**src/rtl/dma_prog_sequencer.sv**
```systemverilog
// -----------------------------------------------------------------------------
// dma_prog_sequencer
//
// Purpose: turns DMA move instructions from the core into an ordered series of
// DMA-controller register writes. The source operand (op 57) is remembered per
// channel. The destination operand (op 59) then emits the full programming
// sequence: DEST/BASE, MODE, CMD, MASK and REQ.
//
// Ports:
//   clk            in   clock, rising edge
//   rst_n          in   asynchronous active-low reset
//   i_cmd_valid    in   instruction present
//   o_cmd_ready    out  sequencer idle, instruction accepted when valid
//   i_op_code      in   [5:0] opcode (56 count, 57 source, 59 dest/start)
//   i_cmd_ch       in   [CW-1:0] target channel
//   i_move_data    in   [DW-1:0] operand
//   o_reg_wr       out  register write request
//   o_reg_addr     out  [AW-1:0] target register
//   o_reg_data     out  [DW-1:0] write data
//   i_reg_ack      in   controller accepted the current write
//   o_done         out  one-cycle pulse at sequence completion
//   o_err          out  one-cycle pulse on illegal instruction / abort
//
// Optional feature: define DMA_SEQ_TIMEOUT_EN to add an acknowledge watchdog.
// The write is abandoned after TIMEOUT_CYC WRITE cycles without reg_ack.
// -----------------------------------------------------------------------------
module dma_prog_sequencer #(
    parameter int unsigned DW          = 16,
    parameter int unsigned AW          = 4,
    parameter int unsigned NCH         = 4,
    parameter int unsigned IO_BOUND    = 32764,
    parameter int unsigned TIMEOUT_CYC = 255,
    localparam int unsigned CW         = $clog2(NCH)
) (
    input  logic          clk,
    input  logic          rst_n,
    input  logic          i_cmd_valid,
    output logic          o_cmd_ready,
    input  logic [5:0]    i_op_code,
    input  logic [CW-1:0] i_cmd_ch,
    input  logic [DW-1:0] i_move_data,
    output logic          o_reg_wr,
    output logic [AW-1:0] o_reg_addr,
    output logic [DW-1:0] o_reg_data,
    input  logic          i_reg_ack,
    output logic          o_done,
    output logic          o_err
);

    localparam logic [5:0] OP_COUNT = 6'd56;
    localparam logic [5:0] OP_SRC   = 6'd57;
    localparam logic [5:0] OP_DST   = 6'd59;

    localparam logic [AW-1:0] A_CMD  = AW'(8);
    localparam logic [AW-1:0] A_REQ  = AW'(9);
    localparam logic [AW-1:0] A_MASK = AW'(10);
    localparam logic [AW-1:0] A_MODE = AW'(11);
    localparam logic [AW-1:0] A_DEST = AW'(12);

    typedef enum logic [1:0] {StIdle, StWrite, StDone, StErr} state_e;

    state_e          r_state;
    logic [NCH-1:0]  r_src_valid;
    logic [NCH-1:0]  r_src_io;
    logic [AW-1:0]   r_step_addr [5];
    logic [DW-1:0]   r_step_data [5];
    logic [2:0]      r_idx;
    logic [2:0]      r_last;

    logic [AW-1:0]   w_step_addr [5];
    logic [DW-1:0]   w_step_data [5];
    logic [2:0]      w_last;
    logic            w_illegal;
    logic            w_no_write;
    logic            w_op_mem;
    logic            w_src_valid;
    logic            w_src_io;
    logic [DW-1:0]   w_ch_dw;
    logic [2:0]      w_next_idx;
    logic            w_accept;

`ifdef DMA_SEQ_TIMEOUT_EN
    localparam int unsigned TW = (TIMEOUT_CYC >= 256) ? $clog2(TIMEOUT_CYC + 1) : 8;
    logic [TW-1:0]   r_tmo_cnt;
    logic [CW-1:0]   r_ch;
`endif

    assign w_accept    = i_cmd_valid & o_cmd_ready;
    assign w_op_mem    = (i_move_data <= DW'(IO_BOUND));
    assign w_src_valid = r_src_valid[i_cmd_ch];
    assign w_src_io    = r_src_io[i_cmd_ch];
    assign w_ch_dw     = DW'(i_cmd_ch);
    assign w_next_idx  = r_idx + 3'd1;

    // Build the step list for the instruction on the inputs. It is captured
    // only when the instruction is accepted.
    always_comb begin
        for (int i = 0; i < 5; i++) begin
            w_step_addr[i] = '0;
            w_step_data[i] = '0;
        end
        w_last     = 3'd0;
        w_illegal  = 1'b0;
        w_no_write = 1'b0;
        unique case (i_op_code)
            OP_COUNT: begin
                w_step_addr[0] = AW'({i_cmd_ch, 1'b1});
                w_step_data[0] = i_move_data;
            end
            OP_SRC: begin
                if (w_op_mem) begin
                    w_step_addr[0] = AW'({i_cmd_ch, 1'b0});
                    w_step_data[0] = i_move_data;
                end else begin
                    // IO source: only remembered, the BASE write is deferred to op 59
                    w_no_write = 1'b1;
                end
            end
            OP_DST: begin
                if (!w_src_valid || (w_src_io && !w_op_mem)) begin
                    w_illegal = 1'b1;
                end else if (!w_src_io && w_op_mem) begin
                    // mem -> mem
                    w_step_addr[0] = A_DEST;  w_step_data[0] = i_move_data;
                    w_step_addr[1] = A_MODE;  w_step_data[1] = w_ch_dw;
                    w_step_addr[2] = A_CMD;   w_step_data[2] = DW'(1);
                    w_step_addr[3] = A_MASK;  w_step_data[3] = w_ch_dw;
                    w_step_addr[4] = A_REQ;   w_step_data[4] = w_ch_dw | DW'(4);
                    w_last         = 3'd4;
                end else if (!w_src_io) begin
                    // mem -> IO: the IO port number is implied, nothing to load
                    w_step_addr[0] = A_MODE;  w_step_data[0] = w_ch_dw | DW'(8);
                    w_step_addr[1] = A_CMD;   w_step_data[1] = '0;
                    w_step_addr[2] = A_MASK;  w_step_data[2] = w_ch_dw;
                    w_step_addr[3] = A_REQ;   w_step_data[3] = w_ch_dw | DW'(4);
                    w_last         = 3'd3;
                end else begin
                    // IO -> mem: the memory side goes into the channel BASE
                    w_step_addr[0] = AW'({i_cmd_ch, 1'b0});
                    w_step_data[0] = i_move_data;
                    w_step_addr[1] = A_MODE;  w_step_data[1] = w_ch_dw | DW'(4);
                    w_step_addr[2] = A_CMD;   w_step_data[2] = '0;
                    w_step_addr[3] = A_MASK;  w_step_data[3] = w_ch_dw;
                    w_step_addr[4] = A_REQ;   w_step_data[4] = w_ch_dw | DW'(4);
                    w_last         = 3'd4;
                end
            end
            default: w_illegal = 1'b1;
        endcase
    end

    always_ff @(posedge clk or negedge rst_n) begin
        if (!rst_n) begin
            r_state     <= StIdle;
            o_cmd_ready <= 1'b1;
            o_reg_wr    <= 1'b0;
            o_reg_addr  <= '0;
            o_reg_data  <= '0;
            o_done      <= 1'b0;
            o_err       <= 1'b0;
            r_src_valid <= '0;
            r_src_io    <= '0;
            r_step_addr <= '{default: '0};
            r_step_data <= '{default: '0};
            r_idx       <= '0;
            r_last      <= '0;
`ifdef DMA_SEQ_TIMEOUT_EN
            r_tmo_cnt   <= '0;
            r_ch        <= '0;
`endif
        end else begin
            o_done <= 1'b0;
            o_err  <= 1'b0;
            unique case (r_state)
                StIdle: begin
                    if (w_accept) begin
                        o_cmd_ready <= 1'b0;
                        r_step_addr <= w_step_addr;
                        r_step_data <= w_step_data;
                        r_last      <= w_last;
                        r_idx       <= '0;
`ifdef DMA_SEQ_TIMEOUT_EN
                        r_tmo_cnt   <= '0;
                        r_ch        <= i_cmd_ch;
`endif
                        if (i_op_code == OP_SRC) begin
                            r_src_valid[i_cmd_ch] <= 1'b1;
                            r_src_io[i_cmd_ch]    <= ~w_op_mem;
                        end else if (i_op_code == OP_DST) begin
                            r_src_valid[i_cmd_ch] <= 1'b0;
                        end
                        if (w_illegal) begin
                            r_state <= StErr;
                            o_err   <= 1'b1;
                        end else if (w_no_write) begin
                            r_state <= StDone;
                            o_done  <= 1'b1;
                        end else begin
                            r_state    <= StWrite;
                            o_reg_wr   <= 1'b1;
                            o_reg_addr <= w_step_addr[0];
                            o_reg_data <= w_step_data[0];
                        end
                    end
                end
                StWrite: begin
                    if (i_reg_ack) begin
`ifdef DMA_SEQ_TIMEOUT_EN
                        r_tmo_cnt <= '0;
`endif
                        if (r_idx != r_last) begin
                            r_idx      <= w_next_idx;
                            o_reg_addr <= r_step_addr[w_next_idx];
                            o_reg_data <= r_step_data[w_next_idx];
                        end else begin
                            o_reg_wr <= 1'b0;
                            o_done   <= 1'b1;
                            r_state  <= StDone;
                        end
                    end
`ifdef DMA_SEQ_TIMEOUT_EN
                    else if (r_tmo_cnt == TW'(TIMEOUT_CYC - 1)) begin
                        // Controller never answered: drop the sequence entirely
                        o_reg_wr          <= 1'b0;
                        o_err             <= 1'b1;
                        r_src_valid[r_ch] <= 1'b0;
                        o_cmd_ready       <= 1'b1;
                        r_state           <= StIdle;
                    end else begin
                        r_tmo_cnt <= r_tmo_cnt + 1'b1;
                    end
`endif
                end
                StDone: begin
                    o_cmd_ready <= 1'b1;
                    r_state     <= StIdle;
                end
                StErr: begin
                    o_cmd_ready <= 1'b1;
                    r_state     <= StIdle;
                end
                default: begin
                    o_cmd_ready <= 1'b1;
                    r_state     <= StIdle;
                end
            endcase
        end
    end

endmodule

```
**config.mk**
```make
export PLATFORM = ihp-sg13g2
export DESIGN_NAME = dma_prog_sequencer
export DESIGN_NICKNAME = d
export VERILOG_FILES = /design/src/rtl/dma_prog_sequencer.sv
export SDC_FILE = /design/constraint.sdc
export NUM_CORES = 1
export LEC_CHECK = 0
export BUFFER_PORTS_ARGS = -buffer_cell sg13g2_buf_2
export CAP_MARGIN = 20
export CORE_ASPECT_RATIO = 1.4
export CORE_MARGIN = 20
export CORE_UTILIZATION = 50
export CTS_BUF_LIST = sg13g2_buf_4 sg13g2_buf_8
export DETAILED_ROUTE_END_ITERATION = 8
export GPL_TIMING_DRIVEN = 0
export MAX_ROUTING_LAYER = Metal4
export PLACE_DENSITY = 0.77
export REMOVE_ABC_BUFFERS = 1
export SLEW_MARGIN = 20
export SYNTH_ARGS = -nofsm -noshare
export SYNTH_HDL_FRONTEND = slang
export SYNTH_SLANG_ARGS = --single-unit
export TNS_END_PERCENT = 1
```
**constraint.sdc**
```tcl
create_clock -name clk -period 1.7 [get_ports clk]
set_input_delay 0.085 -clock clk [delete_from_list [all_inputs] [get_ports clk]]
set_output_delay 0.085 -clock clk [all_outputs]
set_load 0.01 [all_outputs]
```
# After elaboration in Yosys (flattened, before gate mapping)
# Cells that the tools add are included.
# totals
register_bits	140
input_bits	28
output_inout_bits	24
wordCells	142
# classes
addsub	1
n_lt_le_gt_ge	4
n_eq_ne	13
mux	76
bitwise	6
reduce_logical	21
# ops
operator	n
$mux W16	10
$mux W80	2
$mux W64	2
$bmux W16 S3	1
$pmux W16 S3	1
$mux W20	2
$mux W4	10
$pmux W16 S2	1
$mux W3	9
$mux W1	20
$eq A6 B6 Y1 const B	3
$le A16 B15 Y1 const B	1
$bmux W4 S3	1
$ne A2 B2 Y1 const B	6
$pmux W4 S3	1
$reduce_and A6 Y1	2
$mux W2	5
$reduce_and A3 Y1	3
$pmux W1 S2	4
$pmux W4 S2	1
$pmux W2 S3	1
$pmux W3 S2	1
$reduce_bool A2 Y1	3
$and A4 B4 Y4	1
22 further kinds	30

# Longest topological paths before layout
# Gate-level depths: netlist (run 1).
# depth
word_depth	11
mapped_depth	9
ltp_nobuf	6

# Worst setup path before layout (run 1)
# No wires, ideal clock.
# synth_path
path_type	reg2reg
start	reg r_state[0]
end	reg o_reg_addr[3]
setup_ps	118
arrival_time_ps	1173
required_time_ps	1582
path_slack_ps	409
path_stages_with_launch	8
path_buffers	1
period_less_slack_ps	1291
cell_sequence	dfrbpq_1 > nor2b_2 > nand2_1 > o21ai_1 > o21ai_1 > or2_2 > buf_8 > mux2_1
# synth_via
elab_chain_len	3
word_cells_on_any_way	10
cone_classes	eq/ne (6); mux (1); reduce/logical (3)
# synth_rtl
item	line	rtl
start, declared	62	state_e r_state;
start signal, assigned	154	r_state <= StIdle;
start signal, assigned	193	r_state <= StErr;
start signal, assigned	196	r_state <= StDone;
$eq A2 B1 Y1 / $logic_not A2 Y1 (equally long branches)	174	unique case (r_state)
$ne A2 B2 Y1 (no line) / $reduce_bool A2 Y1 (equally long branches)	n/a	
$reduce_and A6 Y1 (no line)	n/a	
end signal, assigned	201	o_reg_addr <= w_step_addr[0];
end signal, assigned	213	o_reg_addr <= r_step_addr[w_next_idx];
end, declared	43	output logic [AW-1:0] o_reg_addr,
# Several ways; a longest one is shown, not always the timed one.
# A chain may end at the register's enable or synchronous reset.

# Worst setup path in the final report (run 1)
# layout_path
start	reg r_idx[2]
end	reg o_reg_data[15]
# layout_via
elab_chain_len	8
word_cells_on_any_way	11
cone_classes	add/sub (1); eq/ne (2); mux (6); bitwise (1); reduce/logical (1)
# layout_rtl
item	line	rtl
start, declared	67	logic [2:0] r_idx;
start signal, assigned	212	r_idx <= w_next_idx;
$add A3 B1 Y3	93	assign w_next_idx = r_idx + 3'd1;
$not A3 Y4 (implied by the code)	214	o_reg_data <= r_step_data[w_next_idx];
$bmux W16 S3	214	
$mux W16 (implied by the code) (2 in series)	214	
$mux W16	211	if (r_idx != r_last) begin
$mux W16	207	if (i_reg_ack) begin
$pmux W16 S2	174	
end signal, assigned	202	o_reg_data <= w_step_data[0];
end signal, assigned	214	
end, declared	44	output logic [DW-1:0] o_reg_data,
# Several ways; a longest one is shown, not always the timed one. The select of a mux whose other input is x is not followed.

==> results of run 1 <==
[synth_stat cells (2+ instances only)]
cell	count
a21o_1	5
a21oi_1	14
a221oi_1	5
a22oi_1	6
and2_1	8
and3_1	4
buf_1	15
buf_2	5
buf_4	3
buf_8	3
dfrbpq_1	67
inv_1	22
mux2_1	27
mux4_1	2
nand2_1	56
nand2_2	2
nand2b_1	12
nand3_1	15
nand4_1	10
nor2_1	22
nor2b_1	3
nor2b_2	2
nor3_1	9
nor3_2	3
nor4_1	2
o21ai_1	67
or2_1	2
[stage by stage]
stage / cells / setup WS, ns / power (µW) / TNS [ns]
floorplan: 373 / -0.387 / 2180 / -7.78
global placement: 424 / -1.26 / 2240 / -37.57
detailed placement: 474 / -0.507 / 2250 / -8.55
CTS: 520 / 0.0267 / 3460 / 0
global route: 525 / 0.00662 / 3550 / 0
finish: 525 / 0.0958 / 3460 / 0
[worst max-delay path: stages (launching register included)]
cell and delay [ns]:
dfrbpq_1 0.18, buf_1 0.16, buf_1 0.20, xor2_1 0.14
a21oi_1 0.07, o21ai_1 0.17, o21ai_1 0.11, or2_2 0.18
buf_4 0.13, mux2_1 0.15
[final timing paths]
| check | from | to | slack [ns] | depth (start not counted) |
|---|---|---|---|---|
| max in group asynchronous | rst_n | r_step_data[66]$_DFFE_PN0P_ | 0.86 | 5 |
| setup reg to reg | r_idx[2]$_DFFE_PN0P_ | o_reg_data[15]$_DFFE_PN0P_ | 0.1 | 9 |
| setup / recovery | r_idx[2]$_DFFE_PN0P_ | o_reg_data[15]$_DFFE_PN0P_ | 0.1 | 9 |
| hold reg to reg | r_step_addr[16]$_DFFE_PN0P_ | r_step_addr[16]$_DFFE_PN0P_ | 0.28 | 2 |
| min in group asynchronous | rst_n | r_step_data[76]$_DFFE_PN0P_ | 0.23 | 3 |
| hold / removal | i_reg_ack | o_done$_DFF_PN0_ | 0.03 | 3 |
[cells by family (layout without fill, tap and decap cells)]
| logic type | Yosys count | in the layout | share of synthesized area [%] |
|---|---|---|---|
| buf+inv | 48 | 174 | 5.91 |
| xor+xnor | 1 | 1 | 0.221 |
| mux | 29 | 29 | 8.61 |
| simple gates | 156 | 156 | 20.9 |
| compound gates | 98 | 98 | 14.5 |
| flops | 67 | 67 | 49.9 |
[power by group through the flow]
stage,sequential [µW],clock [µW],combinational (µW)
after floorplan,2150,0,29.5
after global placement,2150,0,90.7
after CTS,2130,1210,127
after detailed placement,2150,0,105
after global routing,2120,1280,138
final,2130,1200,129
[timing repair]
action	CTS	global route
resized for setup	8	7
hold buffers	15	0
endpoints found under the setup margin	20	20
endpoints found under the hold margin	15	0
pin swaps	1	1
setup buffers	2	5
[sequential cells by signal, indices dropped and copies added (netlist names)]
| name | flops |
|---|---|
| o_reg_wr | 1 |
| r_step_addr | 6 |
| r_src_valid | 4 |
| o_reg_addr | 4 |
| r_idx | 3 |
| r_step_data | 23 |
| o_done | 1 |
| r_src_io | 4 |
| r_last | 1 |
| o_reg_data | 16 |
| r_state | 2 |
| o_cmd_ready | 1 |
| o_err | 1 |
[routing by layer]
metal   part of all wire [%]  routed length, µm  vias to the layer above  track usage [%]
Metal1                     -                  -                     1680                -
Metal2                    54               7800                     1611             24.4
Metal3                    39               5650                      168             11.1
Metal4                   7.5               1090                        0            0.607
Metal5                     0                  0                        -                -
[cell type report]
| cell class | count | share of cell area [%] |
|---|---|---|
| flip-flops and latches | 67 | 41.4 |
| multi-input cells | 284 | 36.7 |
| repair buffers | 122 | 14.5 |
| clock buffers | 17 | 4.95 |
| inverters | 22 | 1.51 |
| clock inverters | 13 | 0.893 |
==> metrics.cfg, run 1 <==
[pwr]
powerDensity_nw_per_um2 = 436
p_int_uw = 2910
clkPwrFrac_pct = 34.8
p_sw_uw = 545
power_leakage_uw = 0.354
combPwrFrac_pct = 3.7
swShare_pct = 15.8
irDropWorstVdd_mv = 4.92
p_seq_share_pct = 61.5

[cts]
cts.sinks = 67
cts_tree = built
cts_buffer_depth = 2
cts_max_level = 4
clk_pin_slew_ns = 0.03
insertion_delay_ns = 0.34
numCtsBuffers = 17
root_buffer = buf_4

[routing]
drtPass1Iterations = 4
totalWireLength_um = 14500
post_drt_wl_per_cell_um = 27.7
drcViolationCount = 0
ant_nets = 0
num_vias = 3459
drt_iter0_markers = 234
avgViaCountPerCell = 6.59

[critical_path]
worstSetupPathType = reg -> reg
cp.required_ns = 1.92
cp.arrival_ns = 1.82
endpoint_kind = register
cp_max_fo = 8
startpoint_type = register

[synth]
synth.avg_cell_area_um2 = 16.5
ys_seq_area_share_pct = 49.9
ys.flop_type = dfrbpq_1
yosysTopAreaCell = dfrbpq_1
ys_types = 35
synth_top_area_share_pct = 49.9
syn_inst = 399
syn_area_um2 = 6570
yosys_register_bits = 67
synth_area_leaders = dfrbpq_1 50%, o21ai_1 9.2%, mux2_1 7.5%, nand2_1 6.2%, nor2_1 2.4%
yosys_warnings = 1

[final_layout]
fillCellCount = 647
fin_area_um2 = 7930
layout-drive-gt1-share_pct = 17.5
area_growth_pct = 20.6
nets = 542
multi_input_area_um2 = 2910
post-route-util_pct = 62.1
regArea_um2 = 3280
final_cell_mix = 67 x o21ai_1, 66 x dfrbpq_1, 58 x buf_2
antenna-diode-count = 0
final_common_cell = o21ai_1

[timing]
fin_crit_sh_pct = 94.4
hold_ws_ns = 0.0269
max_slew_margin_pct = 90.0
rsz0062_at_grt = false
setup_violations = 0
finalClockSkew_ns = 0.00425
max_freq_ghz = 0.623
maxSlewViolCount = 0
drv_fanout = 1
hold_viol = 0
tightestPinTransition_ns = 0.251
fin_crit_ns = 1.60

[global_route]
grt_use_total_pct = 11.9
grt_pass1_vias = 3350
grt_start_max_net_pins = 17
grt_overflow_total = 0
grt_pass1_wl_um = 22800
antenna_found_initial = 0

[min_path]
hold_path.class = in -> reg

[die]
die-area_um2 = 24100
num_rows = 35
n_tap_cell = 0
die_w_um = 137
dieHeight_um = 176
start_util_pct = 51.5
core_um2 = 12800
pin_count = 52

[placed_design]
portBuffers = 51
dpl.hpwl_um = 10900
placed_cell_area_um2 = 7130
gp_congestion = 0.628

[outcome]
violations = max-fanout violations
status = complete, but fails checks

[flow_run]
maxCapViolations = 0

Power figures use the tool's default switching activity.
==> run 2: changes to the inputs <==
CTS_CLUSTER_SIZE = 4   (was not set)
HOLD_SLACK_MARGIN = 0.03   (was not set)
MAX_ROUTING_LAYER = not set   (was Metal4)
==> metrics.cfg, run 2 (synthesized netlist as in run 1, its figures left out) <==
[final_layout]
largest_register_ffs = 23  ; unchanged
reg_top3 = r_step_data x23, o_reg_data x16, r_step_addr x6  ; unchanged
nets = 544  ; was 542
final_common_cell = o21ai_1  ; unchanged
area_growth_pct = 20.9  ; was 20.6%
layout-drive-gt1-share_pct = 17.3  ; was 17.5%
max_flop_register = r_step_data  ; unchanged
final-instance-count-excl-fill = 527  ; was 525
final_cell_mix = 67 x o21ai_1, 66 x dfrbpq_1, 57 x buf_2  ; was 67 x o21ai_1, 66 x dfrbpq_1, 58 x buf_2
fillCellCount = 643  ; was 647
antenna-diode-count = 0  ; unchanged

[outcome]
violations = max-fanout violations  ; unchanged
status = complete, but fails checks  ; unchanged

[global_route]
grt_pass1_vias = 3344  ; was 3,350
grt_pass1_wl_um = 22700  ; was 22,800 µm
antenna_found_initial = 0  ; unchanged
grt_overflow_total = 0  ; unchanged
grt_use_total_pct = 8.50  ; was 11.9%
grt_start_max_net_pins = 17  ; unchanged

[routing]
drtPass1Iterations = 4  ; unchanged
avgViaCountPerCell = 6.53  ; was 6.59
post_drt_wl_per_cell_um = 27.5  ; was 27.7 µm
drt_iter0_markers = 258  ; was 234
drcViolationCount = 0  ; unchanged
ant_nets = 0  ; unchanged
totalWireLength_um = 14500  ; about the same
num_vias = 3443  ; was 3,459

[timing]
hold_ws_ns = 0.0645  ; was 0.0269 ns
fin_crit_sh_pct = 95.1  ; was 94.4%
finalClockSkew_ns = 0.00982  ; was 0.00425 ns
fin_crit_ns = 1.62  ; was 1.60 ns
setup_violations = 0  ; unchanged
fin_tns_setup_ns = 0  ; unchanged
maxSlewViolCount = 0  ; unchanged
hold_viol = 0  ; unchanged
max_slew_margin_pct = 90.0  ; about the same
drv_fanout = 1  ; unchanged
tightestPinTransition_ns = 0.250  ; was 0.251 ns
max_freq_ghz = 0.619  ; was 0.623 GHz

[cts]
numCtsBuffers = 17  ; unchanged
cts_max_level = 4  ; unchanged
clk_pin_slew_ns = 0.03  ; about the same
root_buffer = buf_4  ; unchanged
cts_tree = built  ; unchanged
insertion_delay_ns = 0.34  ; about the same
cts_buffer_depth = 2  ; unchanged
cts.sinks = 67  ; unchanged

[die]
die-area_um2 = 24100  ; unchanged
core_um2 = 12800  ; unchanged
num_rows = 35  ; unchanged
n_tap_cell = 0  ; unchanged
die_w_um = 137  ; unchanged
start_util_pct = 51.5  ; unchanged
pin_count = 52  ; unchanged
dieHeight_um = 176  ; unchanged

[critical_path]
endpoint_kind = register  ; unchanged
worstReg2RegStart = r_idx[2]$_DFFE_PN0P_  ; unchanged
cp.arrival_ns = 1.84  ; was 1.82 ns
r2r_end = o_reg_data[15]$_DFFE_PN0P_  ; unchanged
startpoint_type = input port  ; was register
worstSetupPathType = in -> reg  ; was reg -> reg
r2r_setup_slack_ns = 0.10  ; was 0.1 ns
cp.required_ns = 1.92  ; about the same
cp_max_fo = 8  ; unchanged
reg2reg_depth = 9  ; unchanged

[placed_design]
portBuffers = 51  ; unchanged
dp_cells = 474  ; unchanged
gp_congestion = 0.508  ; was 0.628
dpl.hpwl_um = 10900  ; unchanged

[min_path]
hold_path.class = in -> reg  ; unchanged
hold_path_depth = 4  ; was 3
hp-start = i_move_data[0]  ; was i_reg_ack
whs_endpoint = r_step_data[64]$_DFFE_PN0P_  ; was o_done$_DFF_PN0_

[flow_run]
maxCapViolations = 0  ; unchanged

[pwr]
power_leakage_uw = 0.354  ; about the same
irDropWorstVdd_mv = 4.88  ; was 4.92 mV
powerDensity_nw_per_um2 = 434  ; was 436 nW/µm²

## run 2: cell types whose count changed in the layout (fill, tap and decap cells not counted), sizes merged
cell	before	now
dlygate4sd3	15	16
buf	124	125
## run 2: layout make-up
| type | count | area, µm² | area share (%) |
|---|---|---|---|
| clock buffer | 17 | 392 | 4.93 |
| clock inverter | 13 | 70.8 | 0.890 |
| inverter | 22 | 120 | 1.51 |
| timing repair buffer | 124 | 1170 | 14.7 |
| sequential | 67 | 3280 | 41.3 |
| multi-input combinational | 284 | 2910 | 36.6 |
## run 2: worst max-delay path: stages
cell and delay [ns]:
dlygate4sd3_1 0.35, buf_2 0.08, nand4_1 0.16, nor4_2 0.23
a21oi_2 0.13, buf_1 0.18, nor3_2 0.15, or2_2 0.14
buf_4 0.14, mux2_1 0.18
## run 2: power breakdown
group	total, µW	internal [µW]	switching [µW]
clock network	1200	732	463
registers	2130	2130	1.11
logic	129	56.4	73.0
## run 2: worst max path at each step
stage / from / to / slack, ns / depth (start not counted)
after floorplan: r_state[1]$_DFFE_PN0P_ / o_reg_addr[0]$_DFFE_PN0P_ / -0.39 / 6
after global placement: r_state[1]$_DFFE_PN0P_ / o_reg_data[15]$_DFFE_PN0P_ / -1.26 / 6
after detailed placement: r_state[0]$_DFFE_PN0P_ / o_reg_data[15]$_DFFE_PN0P_ / -0.51 / 11
after CTS: r_idx[0]$_DFFE_PN0P_ / o_reg_data[6]$_DFFE_PN0P_ / 0.03 / 9
after global routing: r_state[0]$_DFFE_PN0P_ / o_reg_data[3]$_DFFE_PN0P_ / -0.009 / 10
final: i_move_data[6] / o_reg_data[15]$_DFFE_PN0P_ / 0.08 / 10
## run 2: what timing repair did
action | 4_1_cts | 5_1_grt
pin swaps | 1 | 1
hold endpoints to repair | 15 | 1
setup buffers | 2 | 6
endpoints found under the setup margin | 20 | 20
resized for setup | 8 | 6
hold buffers | 15 | 1
## run 2: metal layers
layer / GRT usage (%) / vias up / share of wire [%] / wire, µm
Metal1: - / 1684 / - / -
Metal4: 0.607 / 4 / 7.9 / 1140
Metal2: 24.1 / 1585 / 53 / 7720
Metal5: 0 / - / 0.041 / 6
Metal3: 11.2 / 170 / 39 / 5620
## run 2: stage by stage
| stage | instance area (µm²) | util, % | worst slack [ns] | total power [µW] |
|---|---|---|---|---|
| 2_1_floorplan | 6310 | - | -0.387 | 2180 |
| 3_3_place_gp | 6770 | 53.0 | -1.26 | 2240 |
| 3_5_place_dp | 7130 | 55.9 | -0.507 | 2250 |
| 4_1_cts | 7870 | 61.7 | 0.0267 | 3460 |
| 5_1_grt | 7950 | 62.3 | -0.00914 | 3550 |
| 6_report | 7950 | 62.3 | 0.0833 | 3450 |
